===== src/rtl/decoder_pkg.sv =====
// Shared types and helpers for the parametrised one-hot decoder / address scanner.
package decoder_pkg;

  typedef enum logic {
    ST_IDLE = 1'b0,
    ST_SCAN = 1'b1
  } state_t;

  localparam logic MODE_SINGLE = 1'b0;
  localparam logic MODE_SCAN   = 1'b1;

  // One bit of a binary-to-one-hot decode: true when output index idx is selected by addr.
  function automatic logic onehot_bit(input int addr, input int idx);
    return (addr == idx);
  endfunction

endpackage


===== src/rtl/onehot_decoder.sv =====
// Purely combinational binary-to-one-hot decoder, active-high output.
module onehot_decoder
  import decoder_pkg::*;
#(
  parameter int ADDR_W = 3
) (
  input  logic [ADDR_W-1:0]      addr,
  output logic [2**ADDR_W-1:0]   onehot
);

  always_comb begin
    onehot = '0;
    for (int i = 0; i < 2**ADDR_W; i++) begin
      onehot[i] = onehot_bit(int'(addr), i);
    end
  end

endmodule


===== src/rtl/decoder_scan_n.sv =====
// Registered one-hot decoder with single-shot and wrap-around scan modes behind a
// valid/ready request port; all outputs come straight from flops.
module decoder_scan_n
  import decoder_pkg::*;
#(
  parameter int ADDR_W     = 3,
  parameter bit ACTIVE_LOW = 1'b0,
  parameter bit HOLD       = 1'b0
) (
  input  logic                  i_clk,
  input  logic                  i_rst,
  input  logic                  i_valid,
  output logic                  o_ready,
  input  logic                  i_mode,
  input  logic [ADDR_W-1:0]     i_addr,
  input  logic [ADDR_W-1:0]     i_len,
  input  logic                  i_abort,
  output logic [2**ADDR_W-1:0]  o_selector,
  output logic                  o_sel_valid,
  output logic [ADDR_W-1:0]     o_addr,
  output logic                  o_done
);

  localparam int SEL_W = 2**ADDR_W;
  localparam logic [SEL_W-1:0] SEL_INACTIVE = {SEL_W{ACTIVE_LOW}};

  // Handshake: a request transfers on the rising edge where i_valid and o_ready are
  // both high; o_ready is high exactly while the FSM is in ST_IDLE, and the requester
  // must hold i_valid and its payload until that edge.
  logic accept;
  assign accept = i_valid & o_ready;

  state_t            state_q, state_n;
  logic [ADDR_W-1:0] cur_q, cur_n;
  logic [ADDR_W-1:0] rem_q, rem_n;
  logic              live_n;
  logic              done_n;
  logic [SEL_W-1:0]  dec;
  logic [SEL_W-1:0]  sel_n;
  logic [ADDR_W-1:0] addr_n;

  // cur_q always holds the address being shown this cycle; cur_n is next cycle's.
  always_comb begin
    state_n = state_q;
    cur_n   = cur_q;
    rem_n   = rem_q;
    live_n  = 1'b0;
    done_n  = 1'b0;
    unique case (state_q)
      ST_IDLE: begin
        if (accept) begin
          cur_n  = i_addr;
          live_n = 1'b1;
          if (i_mode == MODE_SINGLE) begin
            done_n = 1'b1;
          end else begin
            state_n = ST_SCAN;
            rem_n   = i_len;
            done_n  = (i_len == '0);
          end
        end
      end
      ST_SCAN: begin
        // The final selection ends the request regardless of abort.
        if (rem_q == '0) begin
          state_n = ST_IDLE;
        end else if (i_abort) begin
          state_n = ST_IDLE;
        end else begin
          cur_n  = cur_q + 1'b1;
          rem_n  = rem_q - 1'b1;
          live_n = 1'b1;
          done_n = (rem_q == ADDR_W'(1));
        end
      end
    endcase
  end

  onehot_decoder #(.ADDR_W(ADDR_W)) u_dec (
    .addr   (cur_n),
    .onehot (dec)
  );

  always_comb begin
    if (live_n) begin
      sel_n  = ACTIVE_LOW ? ~dec : dec;
      addr_n = cur_n;
    end else if (HOLD) begin
      sel_n  = o_selector;
      addr_n = o_addr;
    end else begin
      sel_n  = SEL_INACTIVE;
      addr_n = '0;
    end
  end

  always_ff @(posedge i_clk) begin
    if (i_rst) begin
      state_q     <= ST_IDLE;
      cur_q       <= '0;
      rem_q       <= '0;
      o_ready     <= 1'b1;
      o_sel_valid <= 1'b0;
      o_done      <= 1'b0;
      o_addr      <= '0;
      o_selector  <= SEL_INACTIVE;
    end else begin
      state_q     <= state_n;
      cur_q       <= cur_n;
      rem_q       <= rem_n;
      o_ready     <= (state_n == ST_IDLE);
      o_sel_valid <= live_n;
      o_done      <= done_n;
      o_addr      <= addr_n;
      o_selector  <= sel_n;
    end
  end

endmodule

===== config.mk =====
export PLATFORM = asap7
export DESIGN_NAME = decoder_scan_n
export DESIGN_NICKNAME = d
export VERILOG_FILES = /design/src/rtl/decoder_pkg.sv /design/src/rtl/onehot_decoder.sv /design/src/rtl/decoder_scan_n.sv
export SDC_FILE = /design/constraint.sdc
export NUM_CORES = 1
export LEC_CHECK = 0
export ABC_AREA = 1
export CORE_MARGIN = 2
export CORE_UTILIZATION = 45
export CORNER = WC
export CTS_BUF_LIST = BUFx16f_ASAP7_75t_R
export DETAILED_ROUTE_END_ITERATION = 10
export DONT_BUFFER_PORTS = 1
export PLACE_DENSITY = 0.65
export SLEW_MARGIN = 20
export SYNTH_ARGS = -nofsm -noshare
export SYNTH_HDL_FRONTEND = slang
export SYNTH_HIERARCHICAL = 1
export SYNTH_MINIMUM_KEEP_SIZE = 0
export SYNTH_SLANG_ARGS = --single-unit

===== constraint.sdc =====
# times in ps, capacitances in fF
create_clock -name i_clk -period 405 [get_ports i_clk]
set_input_delay 40.5 -clock i_clk [delete_from_list [all_inputs] [get_ports i_clk]]
set_output_delay 40.5 -clock i_clk [all_outputs]
set_load 0.5 [all_outputs]

* After elaboration in Yosys (flattened, before gate mapping) *
Index checks and enable logic that the tools add are counted.

word-level totals
  input bits = 11
  bits in registers = 21
  output and inout port bits = 14
  word-level logic and storage cells = 52

operators by class
  reduce and logical (&&, ||, !) cells = 5
  add/subtract/negate cells = 2
  equality and inequality tests = 12
  bitwise gates (word level) = 4
  multiplexer cells = 21

operator list
  operator                                                            count
  3-bit two-way mux                                                   7
  3-bit == test, second input constant                                4
  3-bit one-hot mux with 2 select lines                               2
  3-bit logical NOT                                                   3
  1-bit two-way mux                                                   9
  2-bit != test, second input constant                                4
  3-bit by 1-bit == test with 1-bit output, second input constant     2
  3-bit by 2-bit == test with 1-bit output, second input constant     2
  1-bit one-hot mux with 2 select lines                               3
  4-bit AND reduction                                                 1
  3-bit by 1-bit adder with 3-bit output, second input constant       1
  1-bit NOT                                                           3
  3-bit by 1-bit subtractor with 3-bit output, second input constant  1
  2-bit OR reduction                                                  1
  1-bit AND                                                           1

* Depth between registers and ports, before layout *
Gate-level depths: netlist (run 1).

  depth after elaboration = 5
  depth in mapped cells = 10
  gate-level depth less buffers = 9

* Cells and area by module *
The synthesis (run 1) kept the hierarchy.

by module, submodules not included
  module          area an instance (um^2)  cells an instance  instances
  decoder_scan_n  15.236                   119                1
  onehot_decoder  3.237                    14                 1

* Worst setup path after synthesis (run 1) *
OpenSTA, ideal clock, no wires.

  path type = reg-to-reg
  from = register rem_q[2]
  to = register o_selector[7]
  path slack = 7.9 ps
  stages on the path, launching flop included = 10
  path buffers = 1
  clock period less this slack = 397.1 ps
  data arrival time = 367.4 ps
  path through = DFFHQNx1 INVx1 OAI21x1 OAI21x1 NAND2x1 OAI21x1 INVx1 BUFx12f AND3x4 AND3x1

between the ends
  elaborated cells on any way between the ends = 8
  classes of those cells = eq/ne (1); mux (4); bitwise (1); reduce/logical (2)

RTL lines
  element                                   line                   source
  from (decl)                               decoder_scan_n.sv:35   logic [ADDR_W-1:0] rem_q, rem_n;
  from (signal assigned)                    decoder_scan_n.sv:110  rem_q <= rem_n;
  3-bit logical NOT                         decoder_scan_n.sv:65   if (rem_q == '0) begin
  3-bit two-way mux                         decoder_scan_n.sv:65
  3-bit one-hot mux with 2 select lines     decoder_scan_n.sv:49   unique case (state_q)
  via cur_n[2]                              decoder_scan_n.sv:34   logic [ADDR_W-1:0] cur_q, cur_n;
  3-bit by 1-bit == test with 1-bit output  decoder_pkg.sv:14      return (addr == idx);
  via dec[7]                                decoder_scan_n.sv:38   logic [SEL_W-1:0] dec;
  to (signal assigned)                      decoder_scan_n.sv:115  o_selector <= sel_n;
  to (decl)                                 decoder_scan_n.sv:18   output logic [2**ADDR_W-1:0] o_selector,

The timed path passes the listed nets, and every way through them passes these cells.
A chain may end at the register's enable or synchronous reset.

* Final worst setup path (run 1) *
Ends and elaborated chain as after synthesis.

==> results.toml, run 1 <==
[route]
drt_iter0_drc = 4
routed-wl-m4_um = 26
drt-wirelength-per-cell_um = 1.428
detailroute.via_count = 1023
overall_routed_net_length_um = 277
drt_drc_violations_left = 0
route.layer.m2.wl_um = 107
post_detailed_route_via_to_cell_ratio = 5.273
wl_m3_um = 127
final_antenna_net_count = 0
dr.pass1.iters = 4

[pwr]
irDropWorstVdd_v = 0.002989
cellLeakagePower_nw = 247.2
cellPowerDensity_mw_per_mm2 = 7050

[sta]
final-hold-violation-count = 0
timing.max_slew.rel_slack = 0.3476
timing.final.max_slew_violations = 0
finClkSkew_ps = 1.851
max_slew.worst_pin.slew_ps = 208.8
achievable-frequency_mhz = 2577
rsz0062_at_grt = "true"
fin_crit_sh = 0.9580
post-route-worst-setup-slack_ps = 17.01
layout_min_cycle_time_ps = 388.0
setup_viol = 0

[final_layout]
layoutNonFillerInstCount = 194
layout_area_overhead_pct = 14.76
nNetsFinal = 160
drive_gt1_frac = 0.3514
area_taken_by_flip_flops_and_latches_sq_um = 6.124
postLayoutCoreUtil = 0.5403
multi_input_comb_area_sq_um = 9.404
antenna_diode_count = 0
layout.filler_cells = 207

[cts]
numCtsBuffers = 3
path_clk_slew_ps = 15
ctsHtreeMaxLevel = 1
clockBufferDepth = 2
cts_num_sinks = 21
cts_tree = "built"
root_buffer = "BUFx16f_ASAP7_75t_R"
worst_skew_pair_latency_ps = 50

[placement]
dp.final_hpwl_um = 239.1
post-place-ws_ps = 6.899
port_buffers = 0
post-place-cells = 188
rd_place_congestion = 0.4918

[setup_path]
worst-path-max-fanout = 6
startpoint_type = "flip-flop"
worst_ep_arrival_time_ps = 419
critical_path.endpoint_type = "flip-flop"
reg2reg_depth = 9
cp.required_ps = 436
criticalPathCategory = "flip-flop to flip-flop"

[flow_run]
maxCapViolCount = 0

[global_routing]
grt_start_max_net_pins = 15
global_routing_usage_summed_across_all_routing_layers = 0.03333
wire_length_of_the_first_global_routing_pass_um = 479
first_global_vias = 1054
gr-total-overflow = 0

[synth]
post_synth_instance_area_sq_um = 18.47
yosysSeqAreaShare = 0.3315
yosysWarningCount = 33
synth.avg_cell_area_sq_um = 0.1389
ys_types = 30
number_of_synthesized_register_bits = 21
synthesis.instances = 133
postSynthNetCount = 144

[floorplan]
die_height_um = 10.41
initial_core_util = 0.4708
num_rows = 23
die_area_sq_um = 108.3
die_x_um = 10.41
boundaryPins = 25
placeableCoreArea_sq_um = 39.23

[run_status]
run_status = "finished clean"

[min_path]
hold_path_class = "input port to flip-flop"
worstHoldPathCells = 2
cell usage after synthesis (all sizes together):
cell	number	area, sq um
AND2	4	0.4666
AND3	10	0.9914
AO21	2	0.1750
AOI21	10	1.166
BUF	6	1.196
DFFHQN	21	6.124
INV	31	1.750
NAND2	15	1.662
NAND3	2	0.4520
NOR2	9	0.7873
NOR3	8	2.070
OA21	3	0.3062
OAI21	6	0.6998
OR2	1	0.08748
OR3	3	0.2770
OR4	1	0.1021
XOR2	1	0.1604
repair_timing:
item                                    in CTS  in global routing
endpoints found under the setup margin       0                  2
gates resized for setup                      0                  2
setup buffers                                0                  1
hold endpoints to repair                     3                  0
hold buffers                                 1                  0
critical path, cell delays in order, from the launching register on:
cell and delay [ps]:
DFFHQNx1_ASAP7_75t_R 83, INVx1_ASAP7_75t_R 24, OAI21x1_ASAP7_75t_R 46, OAI21x1_ASAP7_75t_R 26
NAND2x1_ASAP7_75t_R 21, OAI21x1_ASAP7_75t_R 25, INVx1_ASAP7_75t_R 23, BUFx6f_ASAP7_75t_R 39
AND3x4_ASAP7_75t_R 43, AND3x1_ASAP7_75t_R 35
path summary, 6_finish.rpt:
| kind | startpoint | to | slack [ps] |
|---|---|---|---|
| setup / recovery | rem_q[2]$_SDFFE_PP0P_ | o_selector[7]$_SDFF_PP0_ | 17 |
| hold / removal | i_abort | o_done$_SDFF_PP0_ | 7 |
| hold reg to reg | rem_q[1]$_SDFFE_PP0P_ | rem_q[1]$_SDFFE_PP0P_ | 147 |
| setup reg to reg | rem_q[2]$_SDFFE_PP0P_ | o_selector[7]$_SDFF_PP0_ | 17 |
sequential cells by signal, indices dropped and copies added, names as in the netlist:
name / cells
cur_q: 3
o_addr: 3
o_done: 1
o_ready: 1
o_sel_valid: 1
o_selector: 8
rem_q: 3
state_q: 1
per-layer routing:
layer,GRT usage,share of wire
M2,0.06662,0.39
M3,0.06418,0.46
M4,0.02054,0.094
M5,0.01170,0.054
M6,0,0
M7,0,0
report_power, final:
part | internal, mW | leakage, nW | switching [mW]
registers | 0.0529 | 56.4 | 0.00189
clock network | 0.0404 | 21.6 | 0.0174
logic | 0.0151 | 169 | 0.0215
total | 0.108 | 247 | 0.0408
final cells by class:
| type | instances | area share |
|---|---|---|
| well taps | 46 | 0.06327 |
| inverters | 31 | 0.08391 |
| repair buffers | 17 | 0.07290 |
| multi-input cells | 75 | 0.4436 |
| flip-flops and latches | 21 | 0.2889 |
| clock inverters | 1 | 0.002063 |
| clock buffers | 3 | 0.04539 |
cells in the final DEF (no fill, tap or decap), types with 2 or more instances in the layout:
cell type             netlist  layout
AND3x1_ASAP7_75t_R          9       9
OA21x2_ASAP7_75t_R          3       3
BUFx2_ASAP7_75t_R           2      12
INVx6_ASAP7_75t_R           2       3
AO21x1_ASAP7_75t_R          2       2
OR3x1_ASAP7_75t_R           2       2
BUFx6f_ASAP7_75t_R          0       4
NOR3x1_ASAP7_75t_R          2       2
BUFx16f_ASAP7_75t_R         0       3
AND2x2_ASAP7_75t_R          2       2
NAND2x1_ASAP7_75t_R         9       9
INVx1_ASAP7_75t_R          24      24
NOR2x1_ASAP7_75t_R          9       9
NAND2x2_ASAP7_75t_R         6       6
NOR3x2_ASAP7_75t_R          6       6
AND2x4_ASAP7_75t_R          2       2
DFFHQNx1_ASAP7_75t_R       21      21
OAI21x1_ASAP7_75t_R         6       6
AOI21x1_ASAP7_75t_R        10      10
INVx2_ASAP7_75t_R           1       2
cell families after synthesis:
family,Yosys count,share of synthesized area
simple gates,53,0.3733
flops,21,0.3315
buf+inv,37,0.1594
compound gates,21,0.1271
xor+xnor,1,0.008682
stage by stage:
step | power (mW) | cell area, sq um | hold slack (ps) | setup TNS (ps)
final | 0.1494 | 21.20 | 7.209 | 0
after global routing | 0.1537 | 21.20 | 10.20 | -0.2219
after CTS | 0.1502 | 21.10 | 7.708 | 0
after detailed placement | 0.09251 | 20.02 | 33.10 | 0
after global placement | 0.09216 | 20.02 | 33.28 | 0
after floorplan | 0.09031 | 18.47 | 31.82 | 0
Note: power is estimated with default switching activity, not from simulation.
==> run 2, diff against run 1 <==
- CAP_MARGIN: not set -> 15
- PLACE_DENSITY: 0.65 -> not set
- PLACE_DENSITY_LB_ADDON: not set -> 0.12
- clock period: 405 -> 477 ps (I/O delays scaled with it)
==> run 2 against run 1 <==
Effect of this change:
- non-clock buffer count is 9 lower
- critical path depth fell by 1
- clock skew up 0.34 ps
- global-route usage about the same
- highest routed layer unchanged
- final area fell by 4.6%
- combinational power decreased by 24%
- via count shrank 4.1%
==> results.toml, run 2 (synthesis gave the netlist of run 1 again) <==
[route]
detailroute.via_count = 981
overall_routed_net_length_um = 284
final_antenna_net_count = 0
drt_iter0_drc = 21
dr.pass1.iters = 2
drt_drc_violations_left = 0
drt-wirelength-per-cell_um = 1.535
post_detailed_route_via_to_cell_ratio = 5.303

[sta]
achievable-frequency_mhz = 2178
setup_viol = 0
rsz0062_at_grt = "false"
fin_crit_sh = 0.9626
layout_min_cycle_time_ps = 459.2
totalNegativeSetupSlack_ps = 0
timing.max_slew.rel_slack = 0.3442
final-hold-violation-count = 0
max_slew.worst_pin.slew_ps = 209.9
timing.final.max_slew_violations = 0
finClkSkew_ps = 2.195

[final_layout]
layoutNonFillerInstCount = 185
mostFrequentLayoutCell = "INVx1_ASAP7_75t_R"
antenna_diode_count = 0
final_cell_mix = "INVx1_ASAP7_75t_R, DFFHQNx1_ASAP7_75t_R, AOI21x1_ASAP7_75t_R"
postLayoutCoreUtil = 0.5154
drive_gt1_frac = 0.3094
regMostFlops = "o_selector"
largest_register_ffs = 8
layout_area_overhead_pct = 9.471
nNetsFinal = 151

[cts]
numCtsBuffers = 3
worst_skew_pair_latency_ps = 50
cts_num_sinks = 21
root_buffer = "BUFx16f_ASAP7_75t_R"
path_clk_slew_ps = 14
cts_tree = "built"
ctsHtreeMaxLevel = 1
postCtsSetupRepairBufs = 0
clockBufferDepth = 2

[global_routing]
grt_start_max_net_pins = 15
first_global_vias = 1001
wire_length_of_the_first_global_routing_pass_um = 465
global_routing_usage_summed_across_all_routing_layers = 0.03338
gr-total-overflow = 0

[floorplan]
boundaryPins = 25
initial_core_util = 0.4708
die_height_um = 10.41
num_rows = 23
die_area_sq_um = 108.3
placeableCoreArea_sq_um = 39.23
die_x_um = 10.41

[setup_path]
critical_path.endpoint_type = "flip-flop"
startpoint_type = "flip-flop"
reg2reg_depth = 8
cp.required_ps = 506
worst_path_largest_cell_delay_ps = 93
criticalPathCategory = "flip-flop to flip-flop"
worst_ep_arrival_time_ps = 488
crit_chain = "NAND2x1 > OAI21x1 > OR2x2 > AOI21x1 > INVx1 > BUFx2 > NOR3x2 > AND3x1"
r2r_slack_ps = 18
r2r_end = "o_selector[5]$_SDFF_PP0_"
regToRegStartpoint = "rem_q[0]$_SDFFE_PP0P_"
worst-path-max-fanout = 5
critical-path-slowest-cell = "DFFHQNx1_ASAP7_75t_R"

[min_path]
hold_path_class = "input port to flip-flop"
hold_start = "i_abort"
timing.hold.worst_endpoint = "o_done$_SDFF_PP0_"
worstHoldPathCells = 2

[pwr]
cellLeakagePower_nw = 226.1
irDropWorstVdd_v = 0.002257
cellPowerDensity_mw_per_mm2 = 6146

[placement]
port_buffers = 0
dp.final_hpwl_um = 243.4
rd_place_congestion = 0.4800
post-place-cells = 180

[flow_run]
maxCapViolCount = 0

[run_status]
run_status = "finished clean"
-- run 2: critical path, delay by kind of cell, from the launching register on --
kind | cells | cell delay [ps]
and+or+nand+nor | 4 | 155
AOI/OAI and AO/OA | 2 | 70
DFF | 1 | 93
buffers and inverters | 2 | 119
-- run 2: metrics by stage --
step | worst slack (ps) | total power [mW] | instance area [sq um] | hold slack [ps]
after floorplan | 79.94 | 0.07672 | 18.47 | 39.02
after global placement | 25.22 | 0.07555 | 19.13 | 39.84
after detailed placement | 14.01 | 0.07569 | 19.13 | 40.34
after CTS | 18.04 | 0.1252 | 20.22 | 17.85
after global routing | 4.235 | 0.1279 | 20.22 | 19.15
final | 17.84 | 0.1243 | 20.22 | 17.71
-- run 2: final cells by class --
cell class | count | area, sq um
timing repair buffer | 8 | 0.5832
inverter | 31 | 1.750
multi-input combinational | 75 | 9.404
clock inverter | 1 | 0.05832
tap | 46 | 1.341
clock buffer | 3 | 0.9623
sequential | 21 | 6.124
fill | 199 | 19.01
-- run 2: how the worst max path moves through the flow --
stage / to / from / slack, ps / depth (start not counted)
final: o_selector[5]$_SDFF_PP0_ / rem_q[0]$_SDFFE_PP0P_ / 18 / 8
after global routing: o_selector[5]$_SDFF_PP0_ / rem_q[0]$_SDFFE_PP0P_ / 4 / 8
after floorplan: o_selector[7]$_SDFF_PP0_ / rem_q[2]$_SDFFE_PP0P_ / 80 / 9
after global placement: o_selector[5]$_SDFF_PP0_ / rem_q[0]$_SDFFE_PP0P_ / 25 / 8
after CTS: o_selector[5]$_SDFF_PP0_ / rem_q[0]$_SDFFE_PP0P_ / 18 / 8
after detailed placement: o_selector[5]$_SDFF_PP0_ / rem_q[0]$_SDFFE_PP0P_ / 14 / 8
-- run 2: repair_timing --
action	in CTS	in global routing
resized for setup	0	0
endpoints found under the setup margin	0	0
hold buffers	1	0
endpoints found under the hold margin	3	0
-- run 2: report_power, final --
part	internal [mW]	switching (mW)	total [mW]
Sequential	0.0449	0.00174	0.0467
Combinational	0.0102	0.0175	0.0279
Clock	0.0344	0.0152	0.0497
-- run 2: layer usage --
layer  track usage  wire (um)  vias to the layer above
M4         0.01394         16                       19
M6               0          0                        0
M1               -          -                      412
M2         0.06842        114                      506
M5         0.01660         22                        0
M3         0.06418        130                       44
M7               0          0                        -
==> run 3, diff against run 2 <==
- CORE_ASPECT_RATIO: not set -> 2
==> run 3 against run 2 <==
Effect of this change:
- core utilization up 2.7 points
- combinational power increased by 2%
- sequential share of layout area is 0.77 points lower
- via count grew 2.0%
- critical path depth stayed put
- final area increased by 2.6%
- register-to-register slack improved by 9 ps
- worst setup slack better by 8.6 ps
- wire length increased by 14%
- first-iteration DRC count fell by 52%
- global-route usage up 0.57 points
- highest routed layer unchanged
- sequential power hardly changed
==> results.toml, run 3 (synthesis gave the netlist of run 1 again) <==
[run_status]
run_status = "finished clean"

[final_layout]
regMostFlops = "o_selector"
mostFrequentLayoutCell = "INVx1_ASAP7_75t_R"
antenna_diode_count = 0
multi_input_comb_area_sq_um = 9.404
layout_area_overhead_pct = 12.31
final_cell_mix = "INVx1_ASAP7_75t_R, DFFHQNx1_ASAP7_75t_R, AOI21x1_ASAP7_75t_R"
area_taken_by_flip_flops_and_latches_sq_um = 6.124
largest_register_ffs = 8
layout.filler_cells = 215
drive_gt1_frac = 0.3094
nNetsFinal = 151

[flow_run]
maxCapViolCount = 0

[route]
wl_m3_um = 185
drt_iter0_drc = 10
route.layer.m2.wl_um = 78
final_antenna_net_count = 0
detailroute.via_count = 1001
dr.pass1.iters = 2
overall_routed_net_length_um = 325
drt_drc_violations_left = 0
drt-wirelength-per-cell_um = 1.601
routed-wl-m4_um = 31
post_detailed_route_via_to_cell_ratio = 4.931

[sta]
totalNegativeSetupSlack_ps = 0
final-hold-violation-count = 0
layout_min_cycle_time_ps = 450.6
max_slew.worst_pin.slew_ps = 212.3
fin_crit_sh = 0.9446
timing.final.max_slew_violations = 0
rsz0062_at_grt = "false"
post-route-worst-setup-slack_ps = 26.41
achievable-frequency_mhz = 2219
setup_viol = 0
timing.max_slew.rel_slack = 0.3365
finClkSkew_ps = 1.881

[floorplan]
boundaryPins = 25
die_area_sq_um = 111.4
initial_core_util = 0.4829
placeableCoreArea_sq_um = 38.26
num_rows = 32
die_x_um = 8.530
die_height_um = 13.06

[setup_path]
cp.required_ps = 508
worst_ep_arrival_time_ps = 482
criticalPathCategory = "flip-flop to flip-flop"
worst-path-max-fanout = 5
startpoint_type = "flip-flop"
critical_path.endpoint_type = "flip-flop"

[pwr]
irDropWorstVdd_v = 0.002411
cellLeakagePower_nw = 225.7
cellPowerDensity_mw_per_mm2 = 6040

[cts]
numCtsBuffers = 3
ctsHtreeMaxLevel = 1
root_buffer = "BUFx16f_ASAP7_75t_R"
worst_skew_pair_latency_ps = 51
cts_tree = "built"
cts_num_sinks = 21
cts.hold.buffers_added = 1
path_clk_slew_ps = 15
postCtsSetupRepairBufs = 0
postCtsResizedCells = 0
clockBufferDepth = 2

[global_routing]
gr-total-overflow = 0
first_global_vias = 1049
grt_start_max_net_pins = 15
wire_length_of_the_first_global_routing_pass_um = 510
global_routing_usage_summed_across_all_routing_layers = 0.03907

[placement]
port_buffers = 0
dp.final_hpwl_um = 282.8
post-place-ws_ps = 22.41
rd_place_congestion = 0.5679

[min_path]
hold_path_class = "input port to flip-flop"
-- run 3: cell counts in the layout (fill, tap and decap cells not counted) --
Identical to the previous run, type by type.
-- run 3: worst max-delay path, stage by stage, from the launching register on --
cell and delay, ps:
DFFHQNx1_ASAP7_75t_R 95, NAND2x1_ASAP7_75t_R 45, OAI21x1_ASAP7_75t_R 40, OR2x2_ASAP7_75t_R 48, AOI21x1_ASAP7_75t_R 21, INVx1_ASAP7_75t_R 56, BUFx2_ASAP7_75t_R 64, NOR3x2_ASAP7_75t_R 23
AND3x1_ASAP7_75t_R 38
-- run 3: final timing paths --
kind	from	endpoint	slack [ps]	cells after the start
worst min-delay path	i_mode	o_done$_SDFF_PP0_	20	2
worst max-delay path	rem_q[0]$_SDFFE_PP0P_	o_selector[4]$_SDFF_PP0_	26	8
worst max register to register	rem_q[0]$_SDFFE_PP0P_	o_selector[4]$_SDFF_PP0_	26	8
worst min register to register	rem_q[1]$_SDFFE_PP0P_	rem_q[1]$_SDFFE_PP0P_	134	3
-- run 3: per-layer routing --
layer  up-vias  track usage  part of all wire
M2         514      0.04953              0.24
M7           -            0                 0
M6           0            0                 0
M5           0      0.02674             0.089
M1         412            -                 -
M3          53      0.09111              0.57
M4          22      0.02100             0.095
-- run 3: final cells by class --
type / instances / area share
multi-input combinational: 75 / 0.4533
sequential: 21 / 0.2952
tap: 64 / 0.08995
inverter: 31 / 0.08433
clock buffer: 3 / 0.04638
timing repair buffer: 8 / 0.02811
clock inverter: 1 / 0.002811
-- run 3: power by group --
group	internal (mW)	leakage, nW	switching (mW)
clock	0.0344	21.9	0.0156
sequential	0.0449	56.4	0.00187
combinational	0.0103	147	0.0180
-- run 3: through the flow --
| stage | instance area, sq um | util | hold slack, ps | std cells | total power, mW |
|---|---|---|---|---|---|
| final | 20.75 | 0.5423 | 19.79 | 203 | 0.1253 |
| after floorplan | 18.47 | - | 39.02 | 133 | 0.07672 |
| after global routing | 20.75 | 0.5423 | 18.49 | 203 | 0.1291 |
| after global placement | 19.65 | 0.5137 | 42.08 | 198 | 0.07599 |
| after CTS | 20.75 | 0.5423 | 18.52 | 203 | 0.1262 |
| after detailed placement | 19.65 | 0.5137 | 41.10 | 198 | 0.07625 |
